$ cat src/rtl/uart_receiver_rx.sv
// ---------------------------------------------------------------------------
// uart_receiver_rx
//
// Parametrised UART receive engine. RxD is brought into the clk domain
// through a two-flop synchroniser. A falling edge on the synchronised line
// starts a frame. The start bit is checked again at mid-bit so that short
// glitches are rejected. Data bits, an optional parity bit and the stop bit
// are then sampled once per bit period at their centres.
//
// Parameters
//   CLK_FREQ    clock frequency in Hz
//   BAUD        line rate in bit/s; CLKS_PER_BIT = CLK_FREQ / BAUD (>= 4)
//   DATA_BITS   payload bits per frame, 5..8, LSB first on the line
//   PARITY_ODD  0 = even parity, 1 = odd parity (used only with parity built)
//
// Build option
//   UART_RX_PARITY_EN  when defined, frames carry one parity bit between the
//                      data bits and the stop bit. When undefined, frames are
//                      DATA_BITS-N-1 and parity_err is tied low.
//
// Ports
//   clk         single clock, rising edge
//   reset       synchronous, active-high
//   RxD         asynchronous serial input, idles high
//   RxData      last correctly received payload, held until the next good frame
//   rx_valid    one-cycle pulse when RxData updates
//   frame_err   one-cycle pulse when the stop bit is sampled low
//   parity_err  one-cycle pulse on a parity mismatch
//   busy        high while the receive FSM is not idle
//
// Handshake: rx_valid, frame_err and parity_err are single-cycle strobes with
// no back-pressure. Exactly one of them fires per completed frame, one cycle
// after the stop-bit sample. RxData stays stable from a rx_valid strobe until
// the next rx_valid strobe or until reset.
// ---------------------------------------------------------------------------
module uart_receiver_rx #(
   parameter int CLK_FREQ   = 50_000_000,
   parameter int BAUD       = 9600,
   parameter int DATA_BITS  = 8,
   parameter int PARITY_ODD = 0
) (
   input  logic                 clk,
   input  logic                 reset,
   input  logic                 RxD,
   output logic [DATA_BITS-1:0] RxData,
   output logic                 rx_valid,
   output logic                 frame_err,
   output logic                 parity_err,
   output logic                 busy
);

   localparam int CLKS_PER_BIT = CLK_FREQ / BAUD;
   localparam int CNT_W        = (CLKS_PER_BIT > 1) ? $clog2(CLKS_PER_BIT) : 1;
   localparam int IDX_W        = $clog2(DATA_BITS) + 1;

   localparam logic [CNT_W-1:0] HALF_LAST = CNT_W'(CLKS_PER_BIT / 2 - 1);
   localparam logic [CNT_W-1:0] BIT_LAST  = CNT_W'(CLKS_PER_BIT - 1);
   localparam logic [IDX_W-1:0] IDX_LAST  = IDX_W'(DATA_BITS - 1);

   // Elaboration-time guard on the parameter set.
   localparam bit CFG_OK = (CLKS_PER_BIT >= 4) &&
                           (DATA_BITS >= 5) && (DATA_BITS <= 8) &&
                           ((PARITY_ODD == 0) || (PARITY_ODD == 1));

   generate
      if (!CFG_OK) begin : g_bad_cfg
         $error("uart_receiver_rx: illegal parameter combination");
      end
   endgenerate

   // ------------------------------------------------------------------------
   // FSM encoding. The state register is visible as state_q for debug binds.
   // ------------------------------------------------------------------------
`ifdef UART_RX_PARITY_EN
   typedef enum logic [2:0] {
      S_IDLE   = 3'd0,
      S_START  = 3'd1,
      S_DATA   = 3'd2,
      S_PARITY = 3'd3,
      S_STOP   = 3'd4
   } state_t;
`else
   typedef enum logic [2:0] {
      S_IDLE   = 3'd0,
      S_START  = 3'd1,
      S_DATA   = 3'd2,
      S_STOP   = 3'd4
   } state_t;
`endif

   // ------------------------------------------------------------------------
   // Synchroniser and edge detector. All three flops reset to the idle
   // (high) line level, so releasing reset never fakes a start edge.
   // ------------------------------------------------------------------------
   logic rxd_meta;
   logic rxd_s;
   logic rxd_prev;
   logic fall_edge;

   always_ff @(posedge clk) begin
      if (reset) begin
         rxd_meta <= 1'b1;
         rxd_s    <= 1'b1;
         rxd_prev <= 1'b1;
      end else begin
         rxd_meta <= RxD;
         rxd_s    <= rxd_meta;
         rxd_prev <= rxd_s;
      end
   end

   assign fall_edge = rxd_prev & ~rxd_s;

   // ------------------------------------------------------------------------
   // FSM and datapath registers
   // ------------------------------------------------------------------------
   state_t                 state_q, state_d;
   logic [CNT_W-1:0]       cnt_q,   cnt_d;
   logic [IDX_W-1:0]       idx_q,   idx_d;
   logic [DATA_BITS-1:0]   shift_q, shift_d;
   logic [DATA_BITS-1:0]   data_q,  data_d;
   logic                   rv_q,    rv_d;
   logic                   fe_q,    fe_d;
`ifdef UART_RX_PARITY_EN
   localparam logic PAR_SENSE = (PARITY_ODD != 0);
   logic                   par_bad_q, par_bad_d;
   logic                   pe_q,      pe_d;
`endif

   always_ff @(posedge clk) begin
      if (reset) begin
         state_q   <= S_IDLE;
         cnt_q     <= '0;
         idx_q     <= '0;
         shift_q   <= '0;
         data_q    <= '0;
         rv_q      <= 1'b0;
         fe_q      <= 1'b0;
`ifdef UART_RX_PARITY_EN
         par_bad_q <= 1'b0;
         pe_q      <= 1'b0;
`endif
      end else begin
         state_q   <= state_d;
         cnt_q     <= cnt_d;
         idx_q     <= idx_d;
         shift_q   <= shift_d;
         data_q    <= data_d;
         rv_q      <= rv_d;
         fe_q      <= fe_d;
`ifdef UART_RX_PARITY_EN
         par_bad_q <= par_bad_d;
         pe_q      <= pe_d;
`endif
      end
   end

   // ------------------------------------------------------------------------
   // Next-state and datapath logic
   // ------------------------------------------------------------------------
   always_comb begin
      state_d   = state_q;
      cnt_d     = cnt_q;
      idx_d     = idx_q;
      shift_d   = shift_q;
      data_d    = data_q;
      rv_d      = 1'b0;
      fe_d      = 1'b0;
`ifdef UART_RX_PARITY_EN
      par_bad_d = par_bad_q;
      pe_d      = 1'b0;
`endif

      case (state_q)
         S_IDLE: begin
            cnt_d = '0;
            if (fall_edge) begin
               state_d = S_START;
            end
         end

         S_START: begin
            if (cnt_q == HALF_LAST) begin
               cnt_d = '0;
               idx_d = '0;
               // The line must still be low at mid start bit. Otherwise the
               // edge was a glitch and is dropped silently.
               if (!rxd_s) begin
                  state_d = S_DATA;
               end else begin
                  state_d = S_IDLE;
               end
            end else begin
               cnt_d = cnt_q + 1'b1;
            end
         end

         S_DATA: begin
            if (cnt_q == BIT_LAST) begin
               cnt_d = '0;
               // LSB arrives first: shift in from the top so that after
               // DATA_BITS samples the first bit sits in bit 0.
               shift_d = {rxd_s, shift_q[DATA_BITS-1:1]};
               if (idx_q == IDX_LAST) begin
`ifdef UART_RX_PARITY_EN
                  state_d = S_PARITY;
`else
                  state_d = S_STOP;
`endif
               end else begin
                  idx_d = idx_q + 1'b1;
               end
            end else begin
               cnt_d = cnt_q + 1'b1;
            end
         end

`ifdef UART_RX_PARITY_EN
         S_PARITY: begin
            if (cnt_q == BIT_LAST) begin
               cnt_d     = '0;
               par_bad_d = ((^shift_q) ^ rxd_s) != PAR_SENSE;
               state_d   = S_STOP;
            end else begin
               cnt_d = cnt_q + 1'b1;
            end
         end
`endif

         S_STOP: begin
            if (cnt_q == BIT_LAST) begin
               cnt_d = '0;
               // Leaving at mid stop bit keeps half a bit of slack, so the
               // next start edge of a back-to-back frame is still caught.
               state_d = S_IDLE;
               if (!rxd_s) begin
                  fe_d = 1'b1;
`ifdef UART_RX_PARITY_EN
               end else if (par_bad_q) begin
                  pe_d = 1'b1;
`endif
               end else begin
                  rv_d   = 1'b1;
                  data_d = shift_q;
               end
            end else begin
               cnt_d = cnt_q + 1'b1;
            end
         end

         default: begin
            state_d = S_IDLE;
            cnt_d   = '0;
         end
      endcase
   end

   // ------------------------------------------------------------------------
   // Outputs
   // ------------------------------------------------------------------------
   assign RxData    = data_q;
   assign rx_valid  = rv_q;
   assign frame_err = fe_q;
   assign busy      = (state_q != S_IDLE);

`ifdef UART_RX_PARITY_EN
   assign parity_err = pe_q;
`else
   assign parity_err = 1'b0;
`endif

endmodule
$ cat config.mk
export PLATFORM = ihp-sg13g2
export DESIGN_NAME = uart_receiver_rx
export DESIGN_NICKNAME = d
export VERILOG_FILES = /design/src/rtl/uart_receiver_rx.sv
export SDC_FILE = /design/constraint.sdc
export NUM_CORES = 1
export LEC_CHECK = 0
export BUFFER_PORTS_ARGS = -buffer_cell sg13g2_buf_2
export CAP_MARGIN = 15
export CELL_PAD_IN_SITES_DETAIL_PLACEMENT = 0
export CELL_PAD_IN_SITES_GLOBAL_PLACEMENT = 1
export CORE_MARGIN = 17
export CORE_UTILIZATION = 52
export DETAILED_ROUTE_END_ITERATION = 8
export PLACE_DENSITY_LB_ADDON = 0.1
export SYNTH_ARGS = -nofsm -noshare
export SYNTH_HDL_FRONTEND = slang
export SYNTH_SLANG_ARGS = --single-unit
$ cat constraint.sdc
create_clock -name clk -period 2.35 [get_ports clk]
set_clock_uncertainty 0.2 [all_clocks]
set_input_delay 0.5875 -clock clk [delete_from_list [all_inputs] [get_ports clk]]
set_output_delay 0.5875 -clock clk [all_outputs]
set_load 0.01 [all_outputs]
Word-level counts from Yosys, hierarchy flattened. Index checks and enable logic that the tools add are counted.

Bits in registers: 41. Bits of input ports: 3. Output and inout bits: 12. Logic and storage cells: 53.

Add/subtract/negate cells: 2. Equality and inequality tests: 12. Mux-type cells: 16. Bitwise logic cells: 4. Reductions and logical operators: 9.

Operators with widths (count): $mux 13 (2); $pmux 13 s2 (1); $mux 3 (5); $add 13x1->13 const B (1); $eq 13x12->1 const B (1); $eq 13x13->1 const B (1); $mux 4 (3); $ne 2x2->1 const B (6); $pmux 3 s4 (1); $pmux 4 s2 (1); $reduce_and 5->1 (1); $add 4x1->4 const B (1); $eq 4x3->1 const B (1); $reduce_and 4->1 (1); $eq 3x1->1 const B (1); $eq 3x2->1 const B (1); $eq 3x3->1 const B (1); $logic_not 3->1 (1); $not 1->1 (3); $reduce_and 3->1 (1); $reduce_bool 3->1 (1); $reduce_or 3->1 (1); $mux 1 (2); $mux 2 (1); 4 further kinds (4).

Longest topological paths before layout. Gate-level depths: netlist of the first run.

Word-level depth: 4. Mapped depth: 7. Depth with buffers taken out: 5.

Worst setup path before layout of the first run. Ideal clock, no wire load.

Path kind: reg2reg. From: reg cnt_q[2]. To: reg data_q[7] (netlist: RxData[7]). Setup time: 0.126 ns. Data arrival time: 1.116 ns. Data required time: 2.024 ns. Setup slack: 0.908 ns. Cell stages (with the launch flop): 7. Buffers on the path: 1. Clock period less this slack: 1.442 ns. Cells stage by stage: dfrbpq_1 > nand3_1 > or4_1 > nor4_2 > buf_8 > nand2b_1 > a21oi_1.

Longest elaborated chain between the ends: 2.

Ends and longest elaborated chain: start: declaration (RTL line 118) `logic [CNT_W-1:0] cnt_q, cnt_d;`; start signal: assignment (RTL line 145) `cnt_q <= cnt_d;`; $eq 13x13->1 (RTL line 231) `if (cnt_q == BIT_LAST) begin`; $reduce_and 3->1 (no line); end signal: assignment (RTL line 148) `data_q <= data_d;`; end: declaration (RTL line 121) `logic [DATA_BITS-1:0] data_q, data_d;`.

Every way passes these cells. A chain may end at the register's enable or synchronous reset.

Final worst setup path of the first run.
From: reg cnt_q[2]. To: reg data_q[0] (netlist: RxData[0]).

Same word-level chain as after synthesis.

==> results of run 1 <==
[report_power, final]
part           switching (mW)  total, mW  internal [mW]
Combinational          0.0249     0.0367         0.0118
Clock                   0.158      0.308          0.149
Sequential            0.00285      0.945          0.942
[cells by family (layout without fill, tap and decap cells)]
| group | count (synthesis) | in the layout | synth area share, % |
|---|---|---|---|
| buf+inv | 15 | 45 | 3.105 |
| xor+xnor | 12 | 12 | 4.658 |
| mux | 9 | 9 | 4.367 |
| flops | 41 | 41 | 53.71 |
| simple gates | 108 | 108 | 26.30 |
| compound gates | 28 | 28 | 7.467 |
| other cells | 2 | 42 | 0.3882 |
[worst paths after layout]
check / to / slack [ps] / cells after the start
max: RxData[0]$_SDFFE_PP0P_ / 620 / 7
min: idx_q[3]$_SDFFE_PP0P_ / 90 / 2
max reg2reg: RxData[0]$_SDFFE_PP0P_ / 620 / 7
min reg2reg: idx_q[3]$_SDFFE_PP0P_ / 90 / 2
[layer usage]
metal,up-vias,GRT usage (%),part of all wire [%]
Metal1,852,-,-
Metal3,17,9.770,46
Metal4,0,0,1.4
Metal5,-,0,0
Metal2,668,14.15,53
[synthesized netlist by cell type]
master	number
a21o_1	3
a21oi_1	18
a221oi_1	1
a22oi_1	5
and2_1	2
and3_1	1
and4_1	1
buf_1	7
buf_2	1
buf_8	1
dfrbpq_1	41
inv_1	6
mux2_1	9
nand2_1	15
nand2_2	1
nand2b_1	14
nand3_1	7
nand3b_1	5
nand4_1	3
nor2_1	23
nor2b_1	14
nor3_1	5
nor4_1	6
nor4_2	1
o21ai_1	1
or2_1	6
or2_2	1
or3_1	2
or4_1	1
tiehi	1
tielo	1
xnor2_1	6
xor2_1	6
[registers in the layout, indices dropped and copies added, names as in the netlist]
name and count:
frame_err 1, cnt_q 13, shift_q 8, rxd_prev 1, rxd_meta 1, idx_q 4
rx_valid 1, state_q 3, rxd_s 1, RxData 8
[worst register-to-register path, delay by kind of cell, from the launching register on]
family | cells | stage delay [ps]
AND/OR/NAND/NOR | 4 | 750
AO/OA/AOI/OAI | 1 | 70
buffers and inverters | 2 | 350
flip-flops | 1 | 240
[final cells by class]
type	count	area [sq um]
clock buffer	9	130.6
clock inverter	7	38.10
fill	343	2400
inverter	6	32.66
multi-input combinational	157	1600
sequential	41	2009
tie	42	304.8
timing repair buffer	23	190.5
[cell usage in the layout, fill, tap and decap left out, drive strengths merged, types with 6 or more instances in the layout]
master,synthesis,layout
mux2,9,9
nor2b,14,14
or2,7,7
nand3,7,7
buf,9,32
nor2,23,23
inv,6,13
tiehi,1,41
xor2,6,6
nand2,16,16
dfrbpq,41,41
nor4,7,7
nand2b,14,14
xnor2,6,6
a21oi,18,18
[per-stage QoR]
step	instances	hold WS, ps	area (sq um)	power [mW]
after global placement	269	66.81	4137	0.9926
after floorplan	255	54.31	4030	0.9824
after detailed placement	269	72.55	4137	0.9926
after global routing	285	101.3	4306	1.336
final	285	85.67	4306	1.289
after CTS	285	85.93	4306	1.302
==> flow_summary.ini, run 1 <==
[die]
die_y_um = 118.8
dieWidth_um = 118.8
row_count = 21
start_util_pct = 55.76
tap-cell-count = 0
core_region_area_sq_um = 6706
num_io_pins = 15
die_area_sq_um = 14110

[worst_setup_path]
crit_chain = nand3_1 > or4_1 > nor4_2 > buf_1 > buf_1 > nand2_1 > a21oi_1
end_kind = register
arrival_ps = 1630
crit_type = register to register
crit_start = cnt_q[2]$_SDFF_PP0_
critical-path-slowest-cell = or4_1
start_kind = register
worstPathRequired_ps = 2250
reg2reg_from = cnt_q[2]$_SDFF_PP0_
critPathTopFamily = simple AND/OR/NAND/NOR gates
worst_path_most_repeated_cell = buf_1
path_buf_inv = 2
slowest_delay_ps = 270
path_max_fanout = 8

[clock_network]
clockBufferDepth = 2
cts_hold_buf = 0
cts_tree = done
cts-buffers-inserted = 9
cts_setup_buffers = 0
numClockSinks = 41
path_clk_slew_ps = 40
clk_latency_ps = 220
post_cts_resized = 0
cts_root_buf = buf_4
cts_max_level = 3

[finish]
n_antenna_cell = 0
layout.nets = 283
area_growth_pct = 15.14
finish.utilization_pct = 64.20
drive_gt1_share_pct = 8.772

[global_routing]
grt_pass1_vias = 1610
overflow = 0
grt_max_degree = 9
grt_pass1_wl_um = 9158
grt_use_total_pct = 5.858
antenna_found_initial = 0

[sta]
fmax_ghz = 0.5765
setup_viol = 0
period_minus_slack_ps = 1735
drv_fanout = 0
hold_viol_final = 0
fin_ws_ps = 615.3
tightestPinTransition_ps = 285.7
fin_tns_setup_ps = 0
grt_setup_unrepaired = no
slew_headroom_pct = 88.61
drv_slew = 0
period_share_pct = 73.81

[routing]
metal2_length_um = 2819
vias = 1537
vias_per_cell = 5.393
drt-initial-drc-count = 63
firstDrtPassIters = 4
wl_per_cell_um = 18.79
antenna_left = 0
wl_um = 5356
dr_wl_metal4_um = 76
metal3_wirelength_um = 2461
route.detailed.drc = 0

[pwr]
ir_drop_v = 0.002701
power_density_nw_per_um2 = 299.4
p_leak_nw = 165.3

[place]
gp_congestion = 0.4535
io_buffers = 13
pre_cts_slack_ps = 620.3
hpwl_um = 4146

[yosys]
netlist_area_sq_um = 3739
synthCells = 215
yosysWarningCount = 1
synth.distinct_cells = 33
synth_area_leaders = dfrbpq_1 (54%), nor2_1 (4.5%), a21oi_1 (4.4%)
synth_largest_area_cell = dfrbpq_1
avgSynthCellArea_sq_um = 17.39
synth_top_area_share_pct = 53.71
ys_seq_area_share_pct = 53.71
yosys_register_bits = 41

[flow_run]
cap_viol_max_count = 0

[worst_hold_path]
min-delay-start = idx_q[3]$_SDFFE_PP0P_
hp-class = register to register

[outcome]
status = completed
Note: power is estimated with default switching activity, not from simulation.
==> run 2, diff against run 1 <==
--- a/config.mk
+++ b/config.mk
@@ -10,7 +10,7 @@
 export CELL_PAD_IN_SITES_DETAIL_PLACEMENT = 0
 export CELL_PAD_IN_SITES_GLOBAL_PLACEMENT = 1
 export CORE_MARGIN = 17
-export CORE_UTILIZATION = 52
+export CORE_UTILIZATION = 48
 export DETAILED_ROUTE_END_ITERATION = 8
 export PLACE_DENSITY_LB_ADDON = 0.1
 export SYNTH_ARGS = -nofsm -noshare
==> constraint.sdc (replaced) <==
create_clock -name clk -period 1.8 [get_ports clk]
set_clock_uncertainty 0.2 [all_clocks]
set_input_delay 0.45 -clock clk [delete_from_list [all_inputs] [get_ports clk]]
set_output_delay 0.45 -clock clk [all_outputs]
set_load 0.01 [all_outputs]
==> run 2 against run 1 <==
Worst hold slack worse by 3.4 ps; first-iteration DRC count grew 24%; clock power increased by 36%; non-clock buffer count increased by 4; critical path depth down 1; via count rose by 0.85%; utilization down 4.8 points; register-to-register slack lost 410 ps; sequential cell count unchanged.
==> flow_summary.ini, run 2 (synthesized netlist as in run 1, its figures left out) <==
[outcome]
status = completed

[clock_network]
cts_root_buf = buf_4
cts_tree = done
cts_max_level = 3
numClockSinks = 41
cts_hold_buf = 0
cts-buffers-inserted = 9
clk_latency_ps = 230
path_clk_slew_ps = 50
clockBufferDepth = 2

[die]
die_area_sq_um = 14950
dieWidth_um = 122.3
tap-cell-count = 0
row_count = 22
num_io_pins = 15
core_region_area_sq_um = 7305
start_util_pct = 51.19
die_y_um = 122.3

[finish]
layout.nets = 287
design_area_sq_um = 4338
regMostFlops = cnt_q
area_growth_pct = 16.01
largest_reg_flops = 13
n_antenna_cell = 0
drive_gt1_share_pct = 9.343
final_cell_mix = dfrbpq_1 (41), tiehi (41), nor2_1 (23)
n_fill_cell = 400

[routing]
wl_per_cell_um = 20.41
vias_per_cell = 5.363
vias = 1550
wl_um = 5899
drt-initial-drc-count = 78
antenna_left = 0
route.detailed.drc = 0
firstDrtPassIters = 6

[pwr]
ir_drop_v = 0.004992
p_leak_nw = 199.5
power_density_nw_per_um2 = 392.0

[sta]
grt_setup_unrepaired = no
period_minus_slack_ps = 1597
slew_headroom_pct = 87.38
period_share_pct = 88.73
tightestPinTransition_ps = 316.4
fin_tns_setup_ps = 0
setup_viol = 0
drv_fanout = 0
hold_viol_final = 0
drv_slew = 0
fmax_ghz = 0.6261

[worst_setup_path]
r2r_slack_ps = 200
cp-endpoint = RxData[4]$_SDFFE_PP0P_
crit_type = register to register
reg2reg_depth = 6
end_kind = register
path_max_fanout = 7
reg2reg_to = RxData[4]$_SDFFE_PP0P_
start_kind = register
arrival_ps = 1490
worstPathRequired_ps = 1690
reg2reg_from = cnt_q[2]$_SDFF_PP0_
crit_start = cnt_q[2]$_SDFF_PP0_

[place]
hpwl_um = 4365
dpl_cell_area_sq_um = 4162
gp_congestion = 0.4489
io_buffers = 13

[flow_run]
cap_viol_max_count = 0

[global_routing]
grt_use_total_pct = 6.000
antenna_found_initial = 0
grt_max_degree = 9
overflow = 0
grt_pass1_vias = 1637
grt_pass1_wl_um = 9842

[worst_hold_path]
hp-class = register to register
[run 2: cell types whose count changed in the layout (fill, tap and decap cells not counted)]
| cell | before | now |
|---|---|---|
| buf_1 | 10 | 12 |
| buf_2 | 13 | 15 |
[run 2: repair_timing]
item | in CTS | in global routing
setup endpoints to repair | 0 | 3
setup buffers | 0 | 1
resized for setup | 0 | 0
[run 2: routing by layer]
layer	up-vias	wire length [um]	global-route usage, %
Metal4	0	89	0
Metal1	861	-	-
Metal3	19	2729	9.780
Metal5	-	0	0
Metal2	670	3080	14.78
[run 2: layout make-up]
type                            count  area, sq um  share of cell area [%]
Multi-Input combinational cell    157         1600                   36.89
Clock buffer                        9        130.6                   3.011
Sequential cell                    41         2009                   46.30
Clock inverter                      7        38.10                  0.8783
Timing Repair Buffer               27        223.2                   5.144
Inverter                            6        32.66                  0.7528
Tie cell                           42        304.8                   7.026
[run 2: worst max-delay path, stage by stage, from the launching register on]
cell and delay [ps]:
dfrbpq_1 240, nand3_1 190, or4_1 270, nor4_2 210, buf_1 180, nand2_1 80
a21oi_1 90
[run 2: report_power, final]
part	switching (mW)	internal, mW
registers	0.00373	1.23
clock network	0.223	0.196
logic	0.0327	0.0159
[run 2: per-stage QoR]
stage / utilization, % / worst slack (ps) / hold slack (ps) / power, mW / instances
6_report: 59.39 / 202.8 / 82.26 / 1.700 / 289
5_1_grt: 59.39 / 43.23 / 101.6 / 1.761 / 289
4_1_cts: 59.29 / 118.2 / 88.34 / 1.716 / 288
3_5_place_dp: 56.98 / 129.6 / 74.24 / 1.296 / 272
3_3_place_gp: 56.98 / 157.3 / 69.43 / 1.297 / 272
2_1_floorplan: - / 358.0 / 54.31 / 1.283 / 255
[run 2: worst min path at each step]
stage / cells after the start / slack [ps] / to / from
after global routing: 2 / 100 / idx_q[3]$_SDFFE_PP0P_ / idx_q[3]$_SDFFE_PP0P_
after detailed placement: 2 / 70 / idx_q[3]$_SDFFE_PP0P_ / idx_q[3]$_SDFFE_PP0P_
final: 2 / 80 / idx_q[3]$_SDFFE_PP0P_ / idx_q[3]$_SDFFE_PP0P_
after floorplan: 2 / 50 / idx_q[3]$_SDFFE_PP0P_ / idx_q[3]$_SDFFE_PP0P_
after CTS: 2 / 90 / idx_q[3]$_SDFFE_PP0P_ / idx_q[3]$_SDFFE_PP0P_
after global placement: 2 / 70 / idx_q[3]$_SDFFE_PP0P_ / idx_q[3]$_SDFFE_PP0P_
==> run 3, diff against run 2 <==
--- a/config.mk
+++ b/config.mk
@@ -5,13 +5,15 @@
 export SDC_FILE = /design/constraint.sdc
 export NUM_CORES = 1
 export LEC_CHECK = 0
+export ABC_AREA = 1
 export BUFFER_PORTS_ARGS = -buffer_cell sg13g2_buf_2
 export CAP_MARGIN = 15
 export CELL_PAD_IN_SITES_DETAIL_PLACEMENT = 0
 export CELL_PAD_IN_SITES_GLOBAL_PLACEMENT = 1
 export CORE_MARGIN = 17
-export CORE_UTILIZATION = 48
+export CORE_UTILIZATION = 47
 export DETAILED_ROUTE_END_ITERATION = 8
+export GPL_ROUTABILITY_DRIVEN = 1
 export PLACE_DENSITY_LB_ADDON = 0.1
 export SYNTH_ARGS = -nofsm -noshare
 export SYNTH_HDL_FRONTEND = slang
==> run 3 against run 2 <==
Final cell count decreased by 1.4%; sequential share of layout area up 3.7 points; worst hold slack got worse by 1.2 ps; synthesized area down 8.8%; largest power group unchanged.
==> flow_summary.ini, run 3 <==
[clock_network]
clockBufferDepth = 2
path_clk_slew_ps = 50
cts_tree = done
numClockSinks = 41
cts_root_buf = buf_4
cts_setup_buffers = 0
cts-buffers-inserted = 9
post_cts_resized = 0
cts_hold_buf = 0
clk_latency_ps = 230
cts_max_level = 3

[outcome]
status = completed

[worst_setup_path]
slowest_delay_ps = 210
worst_path_most_repeated_cell = nand2_1
reg2reg_depth = 9
start_kind = register
r2r_slack_ps = 220
cp_num_cells = 9
critPathTopFamily = simple AND/OR/NAND/NOR gates
arrival_ps = 1480
path_buf_inv = 2
crit_chain = nand3_1 > nor2_1 > nand2_1 > inv_1 > nand2_1 > nor2_2 > buf_1 > o21ai_1 > a21oi_1
worstPathRequired_ps = 1700
critical-path-slowest-cell = dfrbpq_1
crit_type = register to register
end_kind = register
path_max_fanout = 8

[yosys]
yosys_register_bits = 41
synth_area_leaders = dfrbpq_1 (59%), a21oi_1 (6.9%), nor2_1 (5.7%)
synth_most_common_cell = dfrbpq_1
synth.distinct_cells = 23
avgSynthCellArea_sq_um = 16.08
netlist_area_sq_um = 3409
synth_largest_area_cell = dfrbpq_1
yosysWarningCount = 1
ys_seq_area_share_pct = 58.91
synthCells = 212
synth_top_area_share_pct = 58.91
synthFlopType = dfrbpq_1
synth_top_cells_by_count = dfrbpq_1 (41), inv_1 (32), nor2_1 (27)

[routing]
wl_um = 4839
drt-initial-drc-count = 59
antenna_left = 0
firstDrtPassIters = 4
route.detailed.drc = 0
wl_per_cell_um = 16.98
vias_per_cell = 5.116
vias = 1458

[finish]
n_antenna_cell = 0
largest_reg_flops = 13
final-seq-area_sq_um = 2009
regMostFlops = cnt_q
final_cell_mix = dfrbpq_1 (41), tiehi (41), inv_1 (39)
area_growth_pct = 17.78
layout.nets = 283
finish.utilization_pct = 57.15
n_fill_cell = 400
multiInputGateArea_sq_um = 1174
design_area_sq_um = 4015
drive_gt1_share_pct = 10.18

[global_routing]
globalRoutemetal2Util_pct = 13.32
overflow = 0
grt_use_total_pct = 5.231
grt_pass1_vias = 1478
grt_busiest_layer = Metal2
grt_pass1_wl_um = 8236
grt_max_degree = 9
use_metal4_pct = 0
use_metal3_pct = 8.215
antenna_found_initial = 0

[place]
io_buffers = 13
dpl_cell_area_sq_um = 3847
hpwl_um = 3688
pre_cts_slack_ps = 228.6
gp_congestion = 0.4557

[pwr]
ir_drop_v = 0.002667
power_density_nw_per_um2 = 493.8
p_leak_nw = 201.0

[flow_run]
cap_viol_max_count = 0

[worst_hold_path]
whs_path_depth = 2
hp-class = register to register

[die]
num_io_pins = 15
tap-cell-count = 0
die_area_sq_um = 14200
row_count = 22
start_util_pct = 48.53
core_region_area_sq_um = 7025
dieWidth_um = 119.2
die_y_um = 119.2

[sta]
drv_slew = 0
drv_fanout = 0
period_share_pct = 87.89
fin_tns_setup_ps = 0
hold_viol_final = 0
setup_viol = 0
grt_setup_unrepaired = no
period_minus_slack_ps = 1582
fin_ws_ps = 217.9
fmax_ghz = 0.6321
slew_headroom_pct = 91.17
tightestPinTransition_ps = 221.5
run 3: cell types whose count changed in the layout (fill, tap and decap cells not counted), moves of 5 or more:
cell      previous run  this run
inv_1               13        39
o21ai_1              1        20
nor2b_1             14         2
mux2_1               9         0
a21oi_1             18        26
nand2b_1            14         6
nor3_1               5        13
or2_1                6         0
xor2_1               6         0
a22oi_1              5         0
nand3b_1             5         0
run 3: per-stage QoR:
step	power, mW	std cells	hold WS (ps)
2_1_floorplan	1.510	252	52.61
3_3_place_gp	1.589	269	54.24
3_5_place_dp	1.589	269	69.83
4_1_cts	1.998	285	84.20
5_1_grt	2.083	285	97.01
6_report	1.983	285	81.05
run 3: path summary, 6_finish.rpt:
| check | start | to |
|---|---|---|
| max | cnt_q[0]$_SDFF_PP0_ | RxData[1]$_SDFFE_PP0P_ |
| min | idx_q[3]$_SDFFE_PP0P_ | idx_q[3]$_SDFFE_PP0P_ |
| max reg2reg | cnt_q[0]$_SDFF_PP0_ | RxData[1]$_SDFFE_PP0P_ |
| min reg2reg | idx_q[3]$_SDFFE_PP0P_ | idx_q[3]$_SDFFE_PP0P_ |
run 3: layout make-up:
| class | count | area share [%] |
|---|---|---|
| sequential | 41 | 50.02 |
| multi-input combinational | 132 | 29.24 |
| tie | 42 | 7.591 |
| timing repair buffer | 22 | 4.609 |
| inverter | 32 | 4.338 |
| clock buffer | 9 | 3.254 |
| clock inverter | 7 | 0.9489 |
run 3: power by group:
group          internal, mW  total (mW)  switching, mW
clock                 0.195       0.410          0.214
sequential             1.28        1.30         0.0221
combinational        0.0856       0.273          0.187
total                  1.56        1.98          0.424
run 3: worst reg2reg max path, stage by stage (launching register included):
cell and delay, ps:
dfrbpq_1 210, nand3_1 190, nor2_1 100, nand2_1 130, inv_1 70, nand2_1 110
nor2_2 110, buf_1 180, o21ai_1 90, a21oi_1 70
run 3: cell families (layout without fill, tap and decap cells):
family	after synthesis	in the layout	synth area share [%]
DFF	41	41	58.91
buffers and inverters	37	70	6.227
other	2	42	0.4258
xor gates and xnor gates	2	2	0.8515
AOI/OAI and AO/OA	47	47	12.61
and+or+nand+nor	83	83	20.97
run 3: routing by layer:
metal	vias up	wire length, um
Metal1	824	-
Metal4	0	62
Metal3	15	2112
Metal5	-	0
Metal2	619	2664
